File: src/rtl/rom_burst_reader_pkg.sv
// Shared types and default widths for the ROM burst reader.
package rom_burst_reader_pkg;

    localparam int unsigned RBR_ADDR_W = 4;
    localparam int unsigned RBR_DATA_W = 16;
    localparam int unsigned RBR_LEN_W  = RBR_ADDR_W + 1;

    typedef enum logic [1:0] {
        ST_IDLE = 2'd0,
        ST_LOAD = 2'd1,
        ST_SEND = 2'd2,
        ST_DONE = 2'd3
    } rbr_state_t;

endpackage

File: src/rtl/rom_burst_reader.sv
// Walks a burst of consecutive ROM addresses and streams each word over valid/ready,
// keeping a running checksum and pulsing done once the final word is accepted.
module rom_burst_reader
    import rom_burst_reader_pkg::*;
#(
    parameter int unsigned ADDR_W = RBR_ADDR_W,
    parameter int unsigned DATA_W = RBR_DATA_W,
    parameter int unsigned LEN_W  = ADDR_W + 1
) (
    input  logic              clk,
    input  logic              rst_n,
    input  logic              start,
    input  logic [ADDR_W-1:0] start_addr,
    input  logic [LEN_W-1:0]  burst_len,
    output logic              busy,
    output logic [ADDR_W-1:0] rom_addr,
    input  logic [DATA_W-1:0] rom_data,
    output logic [DATA_W-1:0] out_data,
    output logic              out_valid,
    input  logic              out_ready,
    output logic              out_last,
    output logic              done,
    output logic [DATA_W-1:0] checksum
);

    rbr_state_t        state_q, state_d;
    logic [LEN_W-1:0]  cnt_q, cnt_d;
    logic [ADDR_W-1:0] addr_d;
    logic [DATA_W-1:0] data_d, sum_d;
    logic              valid_d, last_d, busy_d, done_d;
    logic              fetch_c;

    // Next-state and next-value logic for every register.
    always_comb begin
        state_d = state_q;
        cnt_d   = cnt_q;
        addr_d  = rom_addr;
        data_d  = out_data;
        valid_d = out_valid;
        last_d  = out_last;
        sum_d   = checksum;
        fetch_c = 1'b0;

        case (state_q)
            ST_IDLE: begin
                if (start) begin
                    sum_d = '0;
                    if (burst_len != '0) begin
                        addr_d  = start_addr;
                        cnt_d   = burst_len;
                        state_d = ST_LOAD;
                    end else begin
                        state_d = ST_DONE;
                    end
                end
            end
            ST_LOAD: begin
                fetch_c = 1'b1;
                state_d = ST_SEND;
            end
            ST_SEND: begin
                if (out_valid && out_ready) begin
                    if (out_last) begin
                        valid_d = 1'b0;
                        last_d  = 1'b0;
                        state_d = ST_DONE;
                    end else begin
                        fetch_c = 1'b1;
                    end
                end
            end
            ST_DONE: begin
                state_d = ST_IDLE;
            end
            default: begin
                state_d = ST_IDLE;
            end
        endcase

        // A fetch captures the current ROM word and advances to the next address.
        if (fetch_c) begin
            data_d  = rom_data;
            valid_d = 1'b1;
            last_d  = (cnt_q == LEN_W'(1));
            sum_d   = checksum + rom_data;
            addr_d  = rom_addr + ADDR_W'(1);
            cnt_d   = cnt_q - LEN_W'(1);
        end

        busy_d = (state_d != ST_IDLE);
        done_d = (state_d == ST_DONE);
    end

    always_ff @(posedge clk or negedge rst_n) begin
        if (!rst_n) begin
            state_q   <= ST_IDLE;
            cnt_q     <= '0;
            rom_addr  <= '0;
            out_data  <= '0;
            out_valid <= 1'b0;
            out_last  <= 1'b0;
            checksum  <= '0;
            busy      <= 1'b0;
            done      <= 1'b0;
        end else begin
            state_q   <= state_d;
            cnt_q     <= cnt_d;
            rom_addr  <= addr_d;
            out_data  <= data_d;
            out_valid <= valid_d;
            out_last  <= last_d;
            checksum  <= sum_d;
            busy      <= busy_d;
            done      <= done_d;
        end
    end

endmodule
File: config.mk
export PLATFORM = asap7
export DESIGN_NAME = rom_burst_reader
export DESIGN_NICKNAME = d
export VERILOG_FILES = /design/src/rtl/rom_burst_reader_pkg.sv /design/src/rtl/rom_burst_reader.sv
export SDC_FILE = /design/constraint.sdc
export NUM_CORES = 1
export LEC_CHECK = 0
export ABC_AREA = 0
export BUFFER_PORTS_ARGS = -buffer_cell BUFx2_ASAP7_75t_R
export CORE_ASPECT_RATIO = 0.7
export CORE_MARGIN = 0.75
export CORE_UTILIZATION = 57
export CORNER = BC
export DETAILED_ROUTE_END_ITERATION = 8
export PLACE_DENSITY = 0.8
export SYNTH_ARGS = -nofsm -noshare
export SYNTH_HDL_FRONTEND = slang
export SYNTH_SLANG_ARGS = --single-unit
File: constraint.sdc
# times in ps, capacitances in fF
create_clock -name clk -period 300 [get_ports clk]
set_clock_uncertainty 10 [all_clocks]
set_input_delay 30 -clock clk [delete_from_list [all_inputs] [get_ports clk]]
set_output_delay 30 -clock clk [all_outputs]
set_load 1 [all_outputs]
== Yosys cells after proc, flatten, opt, wreduce, memory -nomap -nowiden ==
Cells that the tools add are included.
Cells by class
  add/sub/neg operators: 3
  reductions and logical operators: 14
  multiplexer cells: 26
  equal/unequal tests: 5
Operators with widths (number)
  $mux W16: 3
  $mux W5: 4
  $add A16 B16 Y16: 1
  $mux W4: 4
  $reduce_bool A2 Y1: 7
  $mux W1: 9
  $mux W2: 4
  $pmux W2 S4: 1
  $eq A2 B2 Y1 const B: 3
  $reduce_and A3 Y1: 2
  $eq A5 B1 Y1 const B: 1
  $reduce_bool A5 Y1: 1
  $sub A5 B1 Y5 const B: 1
  $add A4 B1 Y4 const B: 1
  $reduce_and A2 Y1: 2
  $eq A2 B1 Y1 const B: 1
  $logic_not A2 Y1: 1
  $pmux W1 S2: 1
  $logic_and A1 B1 Y1: 1
Word-level totals
  bits of input ports: 29
  output and inout port bits: 40
  register bits after elaboration: 47

== Longest topological paths before layout ==
Gate-level depths: netlist of run 1.
  depth in word-level cells: 5
  depth in mapped cells: 11

== Worst setup path after synthesis of run 1 ==
No wires, ideal clock.
  path kind: register -> register
  start point: register checksum[0]
  end point: register checksum[10]
  library setup time: 15.2 ps
  cell stages (with the launch flop): 12
  required time: 274.8 ps
  arrival: 238.5 ps
  path slack: 36.4 ps
  path through: DFFASRHQNx1 > INVx2 > AND2x2 > FAx1 > INVx1 > MAJx2 > AO211x2 > AO32x1 > AOI21x1 > XNOR2x2 > OA211x2 > AOI21x1
Between the ends
  longest elaborated chain between the ends: 2
Ends and longest elaborated chain
  start, declared: line rom_burst_reader.sv:23  | output logic [DATA_W-1:0] checksum
  start signal, assigned: line rom_burst_reader.sv:112  | checksum <= sum_d;
  $add A16 B16 Y16: line rom_burst_reader.sv:85  | sum_d = checksum + rom_data;
  $mux W16: line rom_burst_reader.sv:81  | if (fetch_c) begin
No other way between the ends.
A chain may end at the register's enable or synchronous reset.

== Final worst setup path of run 1 ==
Same ends and word-level chain as after synthesis.

==> results of run 1 <==
[worst max-delay path, delay by kind of cell (launching register included)]
family	cells	cell delay (ps)
compound gates	5	92
flops	1	48
fa+ha+maj	2	44
xor+xnor	1	28
buf+inv	2	22
simple gates	1	18
[registers in the layout (all words and copies together), names as in the netlist]
signal	count
done	1
out_valid	1
out_data	16
checksum	16
cnt_q	5
busy	1
state_q	2
rom_addr	4
out_last	1
[cell usage after synthesis (4+ instances only)]
| master | n | area [sq um] |
|---|---|---|
| DFFASRHQNx1 | 47 | 17.8 |
| OA211x2 | 14 | 1.63 |
| AND2x2 | 43 | 3.76 |
| OAI21x1 | 18 | 2.10 |
| AND4x1 | 7 | 0.714 |
| OR3x1 | 10 | 0.875 |
| NAND2x1 | 8 | 0.700 |
| INVx2 | 10 | 0.583 |
| MAJx2 | 4 | 0.525 |
| AND3x1 | 17 | 1.49 |
| AO21x1 | 32 | 2.80 |
| OA21x2 | 16 | 1.63 |
| NOR2x1 | 5 | 0.437 |
| BUFx2 | 9 | 0.656 |
| AOI21x1 | 7 | 0.816 |
| XNOR2x1 | 10 | 1.75 |
| INVx1 | 43 | 1.88 |
| OR2x2 | 11 | 0.962 |
| XNOR2x2 | 11 | 1.76 |
[worst min path at each step]
stage	start	endpoint	slack, ps	cells after the start
after floorplan	rst_n	busy	3	0
after global routing	start	done	0.4	3
after global placement	checksum[12]	checksum[12]	34	1
after CTS	burst_len[0]	cnt_q[0]	0.2	4
final	rst_n	rom_addr[3]	-0.02	1
after detailed placement	checksum[12]	checksum[12]	36	1
[power breakdown]
group | leakage [nW] | switching, mW | internal [mW] | total, mW
sequential | 5.41 | 0.104 | 0.386 | 0.490
clock | 0.495 | 0.0796 | 0.0443 | 0.124
combinational | 25.8 | 0.502 | 0.548 | 1.05
total | 31.7 | 0.686 | 0.978 | 1.66
[per-layer routing]
metal	track usage, %	vias to the layer above	wire [microns]
M5	2.17	0	25
M3	19.5	243	453
M2	25.9	2099	376
M6	0	0	0
M4	3.27	41	98
M7	0	-	0
M1	-	1418	-
[cell type report]
class	instances	area share (%)
Multi-Input combinational cell	243	45.6
Tap cell	56	2.79
Timing Repair Buffer	96	12.1
Inverter	55	4.51
Tie cell	47	3.51
Clock inverter	2	0.274
Clock buffer	5	0.872
Sequential cell	47	30.4
[logic make-up after synthesis]
| logic type | share of synthesized area, % |
|---|---|
| other cells | 0.0906 |
| flops | 36.9 |
| compound gates | 25.7 |
| xor+xnor | 8.27 |
| buf+inv | 7.79 |
| simple gates | 19.7 |
| fa+ha+maj | 1.51 |
[placed cells by master (no fill, tap or decap), types with 10 or more instances in the layout]
cell type    Yosys  layout
TIEHIx1          1      47
OA21x2          16      16
XNOR2x2         11      11
XNOR2x1         10      10
OR3x1           10      10
OA211x2         14      14
AO21x1          32      32
AND3x1          17      17
INVx1           43      43
OAI21x1         18      18
DFFASRHQNx1     47      47
BUFx2            9      92
INVx2           10      10
OR2x2           11      11
AND2x2          43      43
[stage by stage]
step	cell area (sq um)	std cells	util, %
after floorplan	50.3	405	-
after global placement	56.1	520	67.7
after detailed placement	56.1	520	67.7
after CTS	58.5	551	70.6
after global routing	58.5	551	70.6
final	58.5	551	70.6
==> out/results.ini, run 1 <==
[placed_design]
dp_hpwl_microns = 708
portBuffers = 68
place_ws_ps = 28.7
gp_congestion = 0.576

[timing]
worstMarginPinSlew_ps = 160
fin_crit_sh_pct = 92.1
setup_slack_ps = 23.7
hold_viol = 2
worst_hold_slack_ps = -0.0211
finalSetupViolations = 0
rsz0062_at_grt = false
relSlewSlack_pct = 49.9
fmax_ghz = 3.62
tns_ps = 0
slew_violations = 0
min_period_ps = 276

[finish]
synthToLayoutAreaGrowth_pct = 21.2
final-seq-area_sq_um = 17.8
fin_nets = 525
fillerInstances = 468
multi_input_area_sq_um = 26.7
diodes = 0
drive_above_1_share_pct = 46.1

[status]
status = complete, but fails checks
violations = negative hold slack

[clock_network]
clk_pin_slew_ps = 20
cts_buffers = 5
htree_levels = 2
cts_resized = 0
cts_hold_buf = 24
cts_tree = built
clkLatencyLatePin_ps = 44
cts_buffer_depth = 2
ctsRootBufferMaster = BUFx4
cts.sink_count = 47
postCtsSetupBuffers = 0

[floorplanning]
num_rows = 28
start_util_pct = 58.3
die_x_microns = 12.5
core_area_sq_um = 82.9
die_h_microns = 9.20
ios = 69
die_area_sq_um = 115

[yosys]
seq_area_frac_synth_pct = 36.9
avgSynthCellArea_sq_um = 0.135
yosysUniqueCellTypes = 42
netlist_instances = 359
synth-main-ff-cell = DFFASRHQNx1
ys_ff_latch = 47
synth_area_sq_um = 48.3
async_flop_share_pct = 100
yosysWarnings = 1

[global_route]
grt_pass1_wl_mm = 1.55
grt_usage_pct = 10.3
grt_pass1_vias = 3537
grt_overflow = 0
grt_max_degree = 48

[worst_setup_path]
critPathMostFrequentCell = AOI21x1
critPathRequiredTime_ps = 320
crit_path_end_kind = flip-flop
critPathKind = reg2reg
worstSetupStartpointType = flip-flop
path_cells = INVx2 > AND2x2 > FAx1 > INVx1 > MAJx2 > AO211x2 > AO32x1 > AOI21x1 > XNOR2x2 > OA211x2 > AOI21x1
timing.rr.start = checksum[0]
worstPathArrival_ps = 297
cp-endpoint = checksum[10]
crit_fanout = 4
cp-startpoint = checksum[0]
rr_endpoint = checksum[10]
slowest_delay_ps = 48
reg2regPathDepth = 11
regToRegSetupSlack_ps = 24
slowest_stage = DFFASRHQNx1

[drt]
dr.pass1.iters = 4
drt.antenna.violating_nets = 0
via_per_inst = 6.90
dr_total_vias = 3801
drcViolationCount = 0
routed_wl_microns = 954
first_iter_violations = 68
wl_per_cell_microns = 1.73

[power_and_ir_drop]
vdd_drop_max_mv = 10.3
powerDensity_mw_per_mm2 = 28400
power_mw = 1.66
p_leak_nw = 31.7

[job]
cap_violations = 0

[min_path]
hp-class = in2async

Note: power is estimated with default switching activity, not from simulation.
==> run 2: changes to the inputs <==
--- a/config.mk
+++ b/config.mk
@@ -8,11 +8,12 @@
 export ABC_AREA = 0
 export BUFFER_PORTS_ARGS = -buffer_cell BUFx2_ASAP7_75t_R
 export CORE_ASPECT_RATIO = 0.7
-export CORE_MARGIN = 0.75
-export CORE_UTILIZATION = 57
+export CORE_MARGIN = 1
+export CORE_UTILIZATION = 58
 export CORNER = BC
+export CTS_BUF_LIST = BUFx2_ASAP7_75t_R BUFx4_ASAP7_75t_R BUFx8_ASAP7_75t_R
 export DETAILED_ROUTE_END_ITERATION = 8
-export PLACE_DENSITY = 0.8
+export PLACE_DENSITY = 0.82
 export SYNTH_ARGS = -nofsm -noshare
 export SYNTH_HDL_FRONTEND = slang
 export SYNTH_SLANG_ARGS = --single-unit
==> out/results.ini, run 2 (synthesized netlist as in run 1, its figures left out) <==
[status]
status = finished, final reports clean  ; was complete, but fails checks

[timing]
slew_violations = 0  ; unchanged
fmax_ghz = 3.60  ; was 3.62 GHz
fin_crit_sh_pct = 92.6  ; was 92.1%
relSlewSlack_pct = 50.1  ; was 49.9%
tns_ps = 0  ; unchanged
hold_viol = 0  ; was 2
setup_slack_ps = 22.3  ; was 23.7 ps
rsz0062_at_grt = false  ; unchanged
finalSetupViolations = 0  ; unchanged
min_period_ps = 278  ; was 276 ps
worstMarginPinSlew_ps = 160  ; about the same

[global_route]
grt_usage_pct = 9.85  ; was 10.3%
grtUsagem4_pct = 3.25  ; was 3.27%
use_m3_pct = 18.8  ; was 19.5%
grt_overflow = 0  ; unchanged
grt.busiest_layer = M2  ; unchanged
grt_pass1_vias = 3527  ; was 3537
grt_max_degree = 48  ; unchanged
grt_pass1_wl_mm = 1.59  ; was 1.55 mm
grtUsagem2_pct = 23.5  ; was 25.9%

[clock_network]
cts.sink_count = 47  ; unchanged
clk_pin_slew_ps = 23  ; was 20 ps
cts_buffers = 5  ; unchanged
cts_resized = 0  ; unchanged
htree_levels = 2  ; unchanged
ctsRootBufferMaster = BUFx4  ; unchanged
cts_hold_buf = 25  ; was 24
cts_buffer_depth = 2  ; unchanged
postCtsSetupBuffers = 0  ; unchanged
cts_tree = built  ; unchanged
clkLatencyLatePin_ps = 44  ; about the same

[finish]
fin_nets = 528  ; was 525
drive_above_1_share_pct = 46.5  ; was 46.1%
largestRegisters = checksum: 16 flops, out_data: 16 flops, cnt_q: 5 flops  ; unchanged
layout_common_cells = 95 x BUFx2, 47 x DFFASRHQNx1, 47 x TIEHIx1, 43 x INVx1, 43 x AND2x2  ; was 92 x BUFx2, 47 x DFFASRHQNx1, 47 x TIEHIx1, 43 x INVx1, 43 x AND2x2
final_area_sq_um = 58.8  ; was 58.5 sq um
layout_commonest_cell = BUFx2  ; unchanged
synthToLayoutAreaGrowth_pct = 21.7  ; was 21.2%
diodes = 0  ; unchanged

[drt]
drcViolationCount = 0  ; unchanged
dr.pass1.iters = 4  ; unchanged
wl_per_cell_microns = 1.76  ; was 1.73 microns
routed_wl_microns = 971  ; was 954 microns
drt.antenna.violating_nets = 0  ; unchanged
first_iter_violations = 101  ; was 68
via_per_inst = 6.72  ; was 6.90
dr_total_vias = 3717  ; was 3801

[power_and_ir_drop]
power_mw = 1.67  ; was 1.66 mW
powerDensity_mw_per_mm2 = 28400  ; about the same
p_leak_nw = 31.9  ; was 31.7 nW
vdd_drop_max_mv = 10.4  ; was 10.3 mV

[worst_setup_path]
critPathRequiredTime_ps = 321  ; was 320 ps
crit_path_end_kind = flip-flop  ; unchanged
critPathKind = reg2reg  ; unchanged
worstPathArrival_ps = 299  ; was 297 ps
crit_fanout = 4  ; unchanged
worstSetupStartpointType = flip-flop  ; unchanged

[placed_design]
placed_area_sq_um = 56.1  ; about the same
gp_congestion = 0.542  ; was 0.576
portBuffers = 68  ; unchanged
dp_hpwl_microns = 717  ; was 708 microns
place_ws_ps = 27.5  ; was 28.7 ps

[floorplanning]
die_x_microns = 12.9  ; was 12.5 microns
core_area_sq_um = 79.1  ; was 82.9 sq um
ios = 69  ; unchanged
die_area_sq_um = 124  ; was 115 sq um
num_rows = 27  ; was 28
die_h_microns = 9.63  ; was 9.20 microns
start_util_pct = 61.0  ; was 58.3%

[min_path]
hp-class = in2async  ; unchanged

[job]
cap_violations = 0  ; unchanged

## run 2: cell count changes in the layout (fill, tap and decap cells not counted)
cell / change
BUFx2: +3
INVx2: +1
INVx4: -1
INVx5: +1
## run 2: layer usage
| metal | up-vias | wire length, microns | part of all wire [%] |
|---|---|---|---|
| M6 | 0 | 0 | 0 |
| M1 | 1426 | - | - |
| M7 | - | 0 | 0 |
| M2 | 2012 | 366 | 38 |
| M5 | 0 | 36 | 3.7 |
| M4 | 41 | 116 | 12 |
| M3 | 238 | 452 | 47 |
## run 2: worst paths after layout
kind	slack, ps	to	from	cells past startpoint
worst max-delay path	22	checksum[10]	checksum[0]	11
worst min-delay path	0.009	rom_addr[3]	rst_n	1
worst max register to register	22	checksum[10]	checksum[0]	11
worst min register to register	37	checksum[12]	checksum[12]	1
max in group asynchronous	244	checksum[10]	rst_n	1
min in group clk	3	cnt_q[3]	burst_len[3]	4
## run 2: power by group
| part | switching, mW | internal, mW | leakage (nW) | total [mW] |
|---|---|---|---|---|
| Clock | 0.0835 | 0.0461 | 0.544 | 0.130 |
| Sequential | 0.105 | 0.386 | 5.41 | 0.491 |
| Combinational | 0.502 | 0.548 | 26.0 | 1.05 |
## run 2: final cells by class
type                    instances  area [sq um]
well taps                      54          1.57
fillers                       427          20.4
clock buffers                   5         0.510
multi-input cells             243          26.7
tie cells                      47          2.06
inverters                      55          2.64
clock inverters                 3         0.233
flip-flops and latches         47          17.8
repair buffers                 99          7.28
## run 2: per-stage QoR
stage / utilization (%) / hold WS, ps / cells
after CTS: 74.1 / 0.246 / 551
after global placement: 70.8 / 34.6 / 518
final: 74.3 / 0.00905 / 553
after detailed placement: 70.8 / 36.0 / 518
after floorplan: - / 3.10 / 405
after global routing: 74.3 / 1.78 / 553
## run 2: critical path, cell delays in order, from the launching register on
cell and delay (ps):
DFFASRHQNx1 48, INVx2 10, AND2x2 18, FAx1 21
INVx1 12, MAJx2 24, AO211x2 22, AO32x1 27
AOI21x1 11, XNOR2x2 27, OA211x2 23, AOI21x1 9
